File: src/rtl/dff_bank_pkg.sv
// Shared encodings for the flip-flop bank arbiter: bank operations, FSM states
// and a helper for sizing requester-index fields.
package dff_bank_pkg;

  typedef enum logic [1:0] {
    OP_WR  = 2'b00,
    OP_SET = 2'b01,
    OP_CLR = 2'b10,
    OP_RD  = 2'b11
  } op_e;

  typedef enum logic [1:0] {
    ST_IDLE  = 2'd0,
    ST_GRANT = 2'd1,
    ST_ACK   = 2'd2
  } state_e;

  // Width of a requester index; never narrower than one bit.
  function automatic int idx_width(input int n);
    return (n > 1) ? $clog2(n) : 1;
  endfunction

endpackage

File: src/rtl/rr_pick.sv
// Combinational round-robin winner finder: first set request bit scanning
// upward from ptr, wrapping modulo NREQ.
module rr_pick
  import dff_bank_pkg::*;
#(
  parameter int unsigned NREQ = 4,
  parameter int unsigned PW   = idx_width(NREQ)
) (
  input  logic [NREQ-1:0] req,
  input  logic [PW-1:0]   ptr,
  output logic [NREQ-1:0] win_oh,
  output logic [PW-1:0]   win_idx
);

  logic [PW-1:0] cand;
  logic          found;

  // ptr is always a legal index, so one subtraction is enough to wrap.
  function automatic logic [PW-1:0] wrap_idx(input logic [PW-1:0] base, input int k);
    int s;
    s = int'(base) + k;
    if (s >= int'(NREQ)) s = s - int'(NREQ);
    return PW'(s);
  endfunction

  always_comb begin
    // NOTE: every variable written here gets a default first, so no path can
    // leave one unassigned and infer a latch.
    win_oh  = '0;
    win_idx = '0;
    cand    = '0;
    found   = 1'b0;
    for (int k = 0; k < int'(NREQ); k++) begin
      cand = wrap_idx(ptr, k);
      if (!found && req[cand]) begin
        win_oh[cand] = 1'b1;
        win_idx      = cand;
        found        = 1'b1;
      end
    end
  end

endmodule

File: src/rtl/dff_bank_arbiter.sv
// Round-robin arbiter/sequencer that is the sole driver of a shared WIDTH-bit
// D flip-flop bank: write, preset-all, clear-all and read, one op per 3 cycles.
module dff_bank_arbiter
  import dff_bank_pkg::*;
#(
  parameter int unsigned NREQ  = 4,
  parameter int unsigned WIDTH = 8,
  parameter int unsigned PW    = idx_width(NREQ)
) (
  input  logic                  clk,
  input  logic                  R,
  input  logic [NREQ-1:0]       req,
  input  logic [2*NREQ-1:0]     op,
  input  logic [WIDTH*NREQ-1:0] wdata,
  input  logic [WIDTH-1:0]      bank_q,
  output logic [WIDTH-1:0]      bank_d,
  output logic                  bank_s_n,
  output logic                  bank_r_n,
  output logic [NREQ-1:0]       gnt,
  output logic [NREQ-1:0]       ack,
  output logic [WIDTH-1:0]      rdata,
  output logic                  busy
);

  state_e           state, state_nxt;
  logic [PW-1:0]    ptr;
  logic [NREQ-1:0]  win_oh;
  logic [PW-1:0]    win_idx;
  op_e              win_op;
  logic [WIDTH-1:0] win_data;
  op_e              cur_op;
  logic [WIDTH-1:0] cur_data;
  logic             s_n_reg;
  logic             r_n_reg;

  rr_pick #(
    .NREQ (NREQ),
    .PW   (PW)
  ) u_pick (
    .req     (req),
    .ptr     (ptr),
    .win_oh  (win_oh),
    .win_idx (win_idx)
  );

  // Winner's op and data, selected with constant slices from the one-hot.
  always_comb begin
    win_op   = OP_WR;
    win_data = '0;
    for (int i = 0; i < int'(NREQ); i++) begin
      if (win_oh[i]) begin
        win_op   = op_e'(op[2*i +: 2]);
        win_data = wdata[WIDTH*i +: WIDTH];
      end
    end
  end

  // State register.
  always_ff @(posedge clk or negedge R) begin
    // NOTE: sequential state uses non-blocking assignments so every flop
    // samples pre-edge values regardless of process ordering.
    if (!R) state <= ST_IDLE;
    else    state <= state_nxt;
  end

  // Next-state logic.
  always_comb begin
    state_nxt = state;
    unique case (state)
      ST_IDLE:  if (|req) state_nxt = ST_GRANT;
      ST_GRANT: state_nxt = ST_ACK;
      ST_ACK:   state_nxt = ST_IDLE;
      default:  state_nxt = ST_IDLE;
    endcase
  end

  // Output logic: bank D recirculates Q except during GRANT.
  always_comb begin
    busy   = (state != ST_IDLE);
    bank_d = bank_q;
    if (state == ST_GRANT) begin
      unique case (cur_op)
        OP_WR:  bank_d = cur_data;
        OP_SET: bank_d = '1;
        OP_CLR: bank_d = '0;
        OP_RD:  bank_d = bank_q;
      endcase
    end
  end

  // Datapath: grant/ack, latched transaction, pointer and preset/clear strobes.
  always_ff @(posedge clk or negedge R) begin
    if (!R) begin
      ptr      <= '0;
      gnt      <= '0;
      ack      <= '0;
      rdata    <= '0;
      cur_op   <= OP_WR;
      cur_data <= '0;
      s_n_reg  <= 1'b1;
      r_n_reg  <= 1'b1;
    end else begin
      ack     <= '0;
      s_n_reg <= 1'b1;
      r_n_reg <= 1'b1;
      unique case (state)
        ST_IDLE: begin
          if (|req) begin
            gnt      <= win_oh;
            cur_op   <= win_op;
            cur_data <= win_data;
            ptr      <= (win_idx == PW'(NREQ - 1)) ? '0 : win_idx + 1'b1;
            s_n_reg  <= (win_op != OP_SET);
            r_n_reg  <= (win_op != OP_CLR);
          end
        end
        ST_GRANT: begin
          gnt <= '0;
          ack <= gnt;
          unique case (cur_op)
            OP_WR:  rdata <= cur_data;
            OP_SET: rdata <= '1;
            OP_CLR: rdata <= '0;
            OP_RD:  rdata <= bank_q;
          endcase
        end
        default: ;
      endcase
    end
  end

  // Controller reset also clears the bank; both lines are flop or single AND.
  assign bank_s_n = s_n_reg;
  assign bank_r_n = R & r_n_reg;

  // Simultaneous preset and clear on the bank is undefined.
  a_no_set_and_clr: assert property (@(posedge clk) disable iff (!R) (s_n_reg || r_n_reg));

endmodule

File: config.mk
export PLATFORM = asap7
export DESIGN_NAME = dff_bank_arbiter
export DESIGN_NICKNAME = d
export VERILOG_FILES = /design/src/rtl/dff_bank_pkg.sv /design/src/rtl/rr_pick.sv /design/src/rtl/dff_bank_arbiter.sv
export SDC_FILE = /design/constraint.sdc
export NUM_CORES = 1
export LEC_CHECK = 0
export BUFFER_PORTS_ARGS = -buffer_cell BUFx3_ASAP7_75t_R
export CELL_PAD_IN_SITES_DETAIL_PLACEMENT = 2
export CELL_PAD_IN_SITES_GLOBAL_PLACEMENT = 2
export CORE_UTILIZATION = 35
export CORNER = BC
export CTS_CLUSTER_SIZE = 30
export DETAILED_ROUTE_END_ITERATION = 10
export GPL_ROUTABILITY_DRIVEN = 0
export GPL_TIMING_DRIVEN = 0
export PLACE_DENSITY_LB_ADDON = 0.1
export SLEW_MARGIN = 20
export SYNTH_ARGS = -nofsm -noshare
export SYNTH_HDL_FRONTEND = slang
export SYNTH_SLANG_ARGS = --single-unit
File: constraint.sdc
# times in ps, capacitances in fF
create_clock -name clk -period 490 [get_ports clk]
set_input_delay 24.5 -clock clk [delete_from_list [all_inputs] [get_ports clk]]
set_output_delay 24.5 -clock clk [all_outputs]
set_load 0.5 [all_outputs]
After elaboration in Yosys (flattened, before gate mapping). Cells that the tools add are included.

Memory bits (read-only): 0. Memories kept: 0. Output and inout bits: 27. Input port bits: 54. Register bits: 32. Latch bits: 0. RAM bits: 0.

Bitwise operators: 4. $mul: 0. Reduce and logical (&&, ||, !) cells: 17. Divide/modulo/power cells: 0. $lt $le $gt $ge: 12. Add/subtract/negate cells: 8. Multiplexer cells: 51. Eq/ne operators: 8. Shifts and indexed selects: 0.

Operators with widths (count): $mux W8 (5); $pmux W8 S4 (1); $mux W2 (14); $mux W4 (6); $mux W1 (15); $lt A2 B3 Y1 const B (4); $or A4 B4 Y4 (3); $ge A3 B3 Y1 const B (3); $bmux W1 S2 (4); $demux W1 S2 (4); $ge A2 B1 Y1 const B (4); $pmux W4 S2 (1); $sub A2 B1 Y2 const B (4); $logic_and A1 B1 Y1 (7); $add A2 B2 Y3 const B (2); $eq A2 B2 Y1 const B (3); $eq A2 B1 Y1 const B (2); $logic_not A2 Y1 (2); $ne A2 B2 Y1 const B (2); $pmux W2 S2 (1); $reduce_and A2 Y1 (2); $reduce_bool A2 Y1 (2); $reduce_or A4 Y1 (1); $add A2 B1 Y3 const B (1); other kinds (5) (7).

Logic depth before layout (Yosys ltp). Gate-level depths: netlist (run 1).

Word-level depth: 21. Depth in mapped cells: 8. Depth with buffers taken out: 7.

Hierarchy. Synthesis (run 1) repeated with hierarchy kept, for this count alone.

Cells, all modules: 228. Area, all modules: 31.668 µm².

By module, submodules not included: dff_bank_arbiter (seq. area each 12.131 µm², cells an instance 200, instances 1, area each 28.518 µm²); rr_pick (seq. area each 0.000 µm², cells an instance 28, instances 1, area each 3.149 µm²).

Least setup slack after synthesis (run 1). Ideal clock, no wire load.

Kind: flip-flop to output port. Start: reg state[0]. End: out bank_d[6]. Arrival: 154.7 ps. Stages on the path, launching flop included: 6. Data required time: 465.5 ps. Path slack: 310.8 ps. Cell sequence: DFFASRHQNx1 > INVx1 > NAND2x1 > INVx2 > BUFx2 > AO32x1.

Word-level cells in the longest chain between the ends: 2.

Ends and longest elaborated chain: from (decl) (line dff_bank_arbiter.sv:25) `state_e state, state_nxt;`; from (signal assigned) (line dff_bank_arbiter.sv:63) `else state <= state_nxt;`; $eq A2 B1 Y1 (line dff_bank_arbiter.sv:81) `if (state == ST_GRANT) begin`; $mux W8 (line dff_bank_arbiter.sv:81); to (decl) (line dff_bank_arbiter.sv:16) `output logic [WIDTH-1:0] bank_d,`.

No other way between the ends.

Worst setup path after layout (run 1). Same ends and word-level chain as after synthesis.

==> results.py, run 1 <==
metrics = {
    "run_status": {
        "status": "finished, final reports clean",
    },
    "detailed_routing": {
        "drtIter0Drc": 94,
        "vias": 2501,
        "drc": 0,
        "vias_per_cell": 6.11,
        "wirelength_um": 754,
        "ant_nets": 0,
        "drt_pass1_iterations": 4,
        "post_drt_wl_per_cell_um": 1.84,
    },
    "sta": {
        "setup_viol": 0,
        "holdWs_ps": 1.13,
        "fin_crit_ps": 260,
        "rsz0062_at_grt": "no",
        "fmax_ghz": 3.85,
        "skew_ps": 3.66,
        "setup_ws_ps": 230,
        "period_share": 0.530,
        "hold_viol": 0,
        "finalSetupTns_ps": 0,
        "max_slew.worst_pin.slew_ps": 79.0,
        "relSlewSlack": 0.753,
        "finalMaxSlewViolations": 0,
    },
    "yosys": {
        "synth_top_cell_area_share": 0.409,
        "synthArstFlopShare": 1.00,
        "syn_area_per_cell_um2": 0.139,
        "syn_area_um2": 29.7,
        "yosysWarningCount": 1,
        "synth-seq-cells": 32,
        "synth_area_leader_cell": "DFFASRHQNx1",
        "seq_area_frac_synth": 0.409,
        "synthFlopType": "DFFASRHQNx1",
        "yosysUniqueCellTypes": 30,
        "syn_inst": 213,
        "synth.area.top_cells": "DFFASRHQNx1 41%, INVx1 7.5%, OA21x2 6.2%, AOI22x1 5.9%, AO221x1 4.9%",
    },
    "critical_path": {
        "arrival_ps": 235,
        "max_stage_delay_ps": 52,
        "crit_buf_inv": 4,
        "slowest_stage": "DFFASRHQNx1",
        "critPathCapture": "bank_d[6]",
        "critPathCaptureType": "output port",
        "cp_cell_sequence": "INVx1, NAND2x1, INVx2, BUFx2, AO32x1, BUFx3",
        "r2r_setup_slack_ps": 297,
        "critical_path_required_ps": 466,
        "cp_max_fo": 10,
        "cp-start-kind": "flop",
        "startpoint": "state[0]",
        "worstRegToRegCells": 7,
        "r2r-start": "ptr[1]",
        "crit_type": "reg2out",
        "timing.rr.end": "cur_data[6]",
        "crit_family": "buffers and inverters",
        "cp_num_cells": 6,
    },
    "floorplan": {
        "io_pins": 81,
        "rows": 33,
        "start_util": 0.365,
        "core_um2": 81.3,
        "die_area_um2": 126,
        "die_w_um": 11.2,
        "dieHeight_um": 11.2,
    },
    "flow_run": {
        "max_cap_violations": 0,
    },
    "global_route": {
        "gr-total-overflow": 0,
        "m2_usage": 0.153,
        "busiest_layer": "M2",
        "grt_max_degree": 34,
        "gr-usage-m4": 0.0328,
        "track_usage": 0.0749,
        "m3_usage": 0.148,
        "grt_pass1_vias": 2583,
        "grt_first_pass_wirelength_mm": 1.20,
    },
    "pwr": {
        "fin_total_pwr_mw": 0.659,
        "power.leakage_nw": 20.0,
        "power_density_nw_per_um2": 15800,
        "peakVddDrop_v": 0.00252,
    },
    "place": {
        "post-place-ws_ps": 275,
        "portBuffers": 80,
        "place_area_um2": 39.9,
        "hpwlAfterDp_um": 598,
    },
    "cts": {
        "cts_tree": "built",
        "cts_setup_buffers": 0,
        "numCtsBuffers": 5,
        "clock_latency_ps": 38,
        "cts_resized": 0,
        "cts_num_sinks": 32,
        "cts_max_level": 2,
        "root_buffer": "BUFx2",
        "cts_buffer_depth": 2,
        "clkTransAtPathRegs_ps": 24,
    },
    "finish": {
        "finalNetCount": 396,
        "stdcell_area_um2": 41.7,
        "n_fill_cell": 596,
        "multi_input_area_um2": 13.7,
        "syn_to_final_growth_pct": 40.8,
        "layout_commonest_cell": "BUFx3",
        "top_regs": "cur_data: 8 flops, rdata: 8 flops",
        "most-common-layout-cells": "82 x BUFx3, 51 x INVx1, 32 x DFFASRHQNx1, 32 x TIEHIx1, 21 x BUFx2",
        "seq_area_um2": 12.1,
        "antenna_cells": 0,
        "drive_above_1_share": 0.452,
    },
    "min_path": {
        "hp-class": "in2reg",
    },
}
-- what timing repair did --
action	4_1_cts	5_1_grt
hold buffers	8	3
hold endpoints to repair	37	4
setup endpoints to repair	0	0
-- worst min path at each step --
| stage | start | to | slack [ps] | cells past startpoint |
|---|---|---|---|---|
| after CTS | wdata[2] | cur_data[2] | 0.2 | 3 |
| after global placement | R | ptr[0] | 35 | 1 |
| after floorplan | R | bank_s_n | -1 | 0 |
| final | wdata[2] | cur_data[2] | 1 | 3 |
| after detailed placement | R | ptr[0] | 36 | 1 |
| after global routing | wdata[2] | cur_data[2] | 0.04 | 3 |
-- layout make-up --
cell class / instances / area share
clock buffer: 8 / 0.0241
tie: 32 / 0.0335
sequential: 32 / 0.291
timing repair buffer: 91 / 0.187
multi-input combinational: 112 / 0.328
tap: 66 / 0.0461
buffer: 12 / 0.0297
inverter: 56 / 0.0615
-- cells in the mapped netlist, types with 3 or more instances --
| master | count |
|---|---|
| AND3x1 | 5 |
| AO21x1 | 7 |
| AO221x1 | 10 |
| AO221x2 | 3 |
| AO32x1 | 8 |
| AOI21x1 | 11 |
| AOI22x1 | 12 |
| BUFx2 | 5 |
| BUFx6f | 4 |
| DFFASRHQNx1 | 32 |
| INVx1 | 51 |
| INVx2 | 3 |
| NAND2x1 | 11 |
| OA21x2 | 18 |
| OA222x2 | 8 |
| OAI22x1 | 3 |
-- worst register-to-register path: cells and delay by family (launching register included) --
family | cells | stage delay (ps)
buf+inv | 3 | 48
compound gates | 4 | 85
flops | 1 | 45
-- per-layer routing --
layer  vias up  routed length (um)  part of all wire
M5           0                  48             0.064
M2        1348                 284              0.38
M1         977                   -                 -
M4          39                  71             0.094
M6           0                   0                 0
M7           -                   0                 0
M3         137                 349              0.46
-- power breakdown --
part	internal [mW]	total (mW)	switching (mW)
clock	0.0503	0.0849	0.0346
sequential	0.161	0.190	0.0294
combinational	0.192	0.384	0.192
-- kinds of logic (layout without fill, tap and decap cells) --
logic type             Yosys count  after routing  share of synthesized area
AOI/OAI and AO/OA               88             88                      0.386
buffers and inverters           68            167                      0.128
DFF                             32             32                      0.409
and+or+nand+nor                 24             24                     0.0752
other                            1             32                    0.00147
-- metrics by stage --
step,std cells,util
6_report,409,0.513
5_1_grt,409,0.513
4_1_cts,406,0.511
3_5_place_dp,390,0.491
3_3_place_gp,390,0.491
2_1_floorplan,244,-
Note: power is estimated with default switching activity, not from simulation.
==> run 2: changes to the inputs <==
- CORE_UTILIZATION: 35 -> 32
- clock period: 490 -> 260 ps (I/O delays scaled with it)
==> run 2 against run 1 <==
  * Die area up 7.7%
  * Utilization down 2.6 points
  * Non-clock buffer count up 30
  * Via count up 6.9%
  * Total power up 97%
  * Sequential share of layout area down 1.5 points
  * Cell count up 8.3%
  * Clock power up 90%
  * Register-to-register slack worse by 240 ps
  * Largest cell class unchanged
==> results.py, run 2 (synthesis gave the netlist of run 1 again) <==
metrics = {
    "run_status": {
        "status": "finished, final reports clean",
    },
    "finish": {
        "top_regs": "cur_data: 8 flops, rdata: 8 flops",
        "most-common-layout-cells": "82 x BUFx3, 51 x INVx1, 51 x BUFx2",
        "antenna_cells": 0,
        "stdcell_count": 443,
        "syn_to_final_growth_pct": 48.5,
        "finalNetCount": 426,
        "layout_commonest_cell": "BUFx3",
        "drive_above_1_share": 0.496,
    },
    "cts": {
        "cts_max_level": 2,
        "cts_tree": "built",
        "cts_resized": 0,
        "cts_buffer_depth": 2,
        "numCtsBuffers": 5,
        "root_buffer": "BUFx2",
        "clock_latency_ps": 38,
        "cts_num_sinks": 32,
        "clkTransAtPathRegs_ps": 23,
    },
    "floorplan": {
        "core_um2": 90.3,
        "io_pins": 81,
        "rows": 35,
        "die_area_um2": 135,
        "die_w_um": 11.6,
        "dieHeight_um": 11.6,
        "start_util": 0.328,
    },
    "sta": {
        "relSlewSlack": 0.686,
        "rsz0062_at_grt": "no",
        "finalSetupTns_ps": 0,
        "fmax_ghz": 4.09,
        "holdWs_ps": 1.15,
        "setup_viol": 0,
        "finalMaxSlewViolations": 0,
        "max_slew.worst_pin.slew_ps": 101,
        "period_share": 0.941,
        "skew_ps": 3.29,
        "hold_viol": 0,
        "fin_crit_ps": 245,
    },
    "critical_path": {
        "arrival_ps": 232,
        "cp-start-kind": "flop",
        "crit_family": "buffers and inverters",
        "r2r_setup_slack_ps": 53,
        "timing.rr.end": "bank_s_n",
        "crit_type": "reg2out",
        "cp_max_fo": 10,
        "max_stage_delay_ps": 51,
        "critPathCaptureType": "output port",
        "crit_buf_inv": 4,
        "critical_path_required_ps": 247,
        "cp_cell_sequence": "INVx1, NAND2x1, INVx2, BUFx2, AO32x1, BUFx3",
        "slowest_stage": "DFFASRHQNx1",
        "worstRegToRegCells": 9,
        "r2r-start": "ptr[0]",
    },
    "detailed_routing": {
        "drc": 0,
        "drtIter0Drc": 80,
        "wl_m4_um": 63,
        "drt_pass1_iterations": 4,
        "wl_m2_um": 319,
        "post_drt_wl_per_cell_um": 1.85,
        "vias_per_cell": 6.04,
        "wl_m3_um": 401,
        "wirelength_um": 820,
        "ant_nets": 0,
        "vias": 2674,
    },
    "min_path": {
        "hold_path_depth": 3,
        "hold-path-endpoint": "rdata[3]",
        "hold_path.startpoint": "bank_q[3]",
        "hp-class": "in2reg",
    },
    "global_route": {
        "grt_pass1_vias": 2719,
        "gr-total-overflow": 0,
        "grt_max_degree": 31,
        "grt_first_pass_wirelength_mm": 1.31,
        "track_usage": 0.0758,
    },
    "pwr": {
        "p_clk_frac": 0.124,
        "power_density_nw_per_um2": 29400,
        "fin_total_pwr_mw": 1.30,
        "swShare": 0.383,
        "power_frac_seq": 0.277,
        "internal_power_mw": 0.800,
        "power.leakage_nw": 21.4,
        "p_switching_mw": 0.497,
        "peakVddDrop_v": 0.00555,
        "comb_power_share": 0.599,
    },
    "place": {
        "hpwlAfterDp_um": 609,
        "dp_cells": 394,
        "portBuffers": 80,
    },
    "flow_run": {
        "max_cap_violations": 0,
    },
}
[run 2: cell count changes in the layout (fill, tap and decap cells not counted), sizes merged]
cell	before	now
BUF	111	141
[run 2: cell type report]
| cell class | instances | area (um2) |
|---|---|---|
| Sequential cell | 32 | 12.1 |
| Tap cell | 70 | 2.04 |
| Timing Repair Buffer | 121 | 9.99 |
| Fill cell | 652 | 46.3 |
| Buffer | 12 | 1.24 |
| Tie cell | 32 | 1.40 |
| Clock buffer | 8 | 1.01 |
| Multi-Input combinational cell | 112 | 13.7 |
| Inverter | 56 | 2.57 |
[run 2: how the worst max path moves through the flow]
stage,start,to,slack (ps),cells past startpoint
final,state[0],bank_d[6],15,6
after floorplan,ptr[0],cur_data[3],86,7
after global routing,state[0],bank_d[6],8,6
after CTS,state[0],bank_d[6],16,6
after global placement,state[0],bank_d[6],60,6
after detailed placement,state[0],bank_d[6],60,6
[run 2: repair_timing]
item | in CTS | in global routing
endpoints found under the hold margin | 45 | 4
setup buffers | 0 | 0
hold buffers | 37 | 4
[run 2: metal layers]
layer	GRT usage	part of all wire	vias up
M7	0	0	-
M1	-	-	1037
M4	0.0254	0.077	44
M2	0.161	0.39	1456
M5	0.0233	0.043	0
M6	0	0	0
M3	0.160	0.49	137
[run 2: tightest hold or removal path, stage by stage]
cell and delay, ps:
BUFx3 10, AO221x1 18, OA21x2 11
[run 2: through the flow]
| stage | setup WS, ps | utilization | area, um2 |
|---|---|---|---|
| floorplan | 85.9 | - | 31.0 |
| global placement | 60.0 | 0.443 | 40.1 |
| detailed placement | 60.5 | 0.443 | 40.1 |
| CTS | 16.4 | 0.484 | 43.8 |
| global route | 7.69 | 0.488 | 44.0 |
| finish | 15.4 | 0.488 | 44.0 |
[run 2: power by group through the flow]
stage | sequential, mW | clock (mW) | combinational (mW)
after global routing | 0.365 | 0.168 | 0.816
after CTS | 0.361 | 0.163 | 0.780
after global placement | 0.365 | 0 | 0.719
after detailed placement | 0.367 | 0 | 0.726
final | 0.360 | 0.161 | 0.777
after floorplan | 0.358 | 0 | 0.541
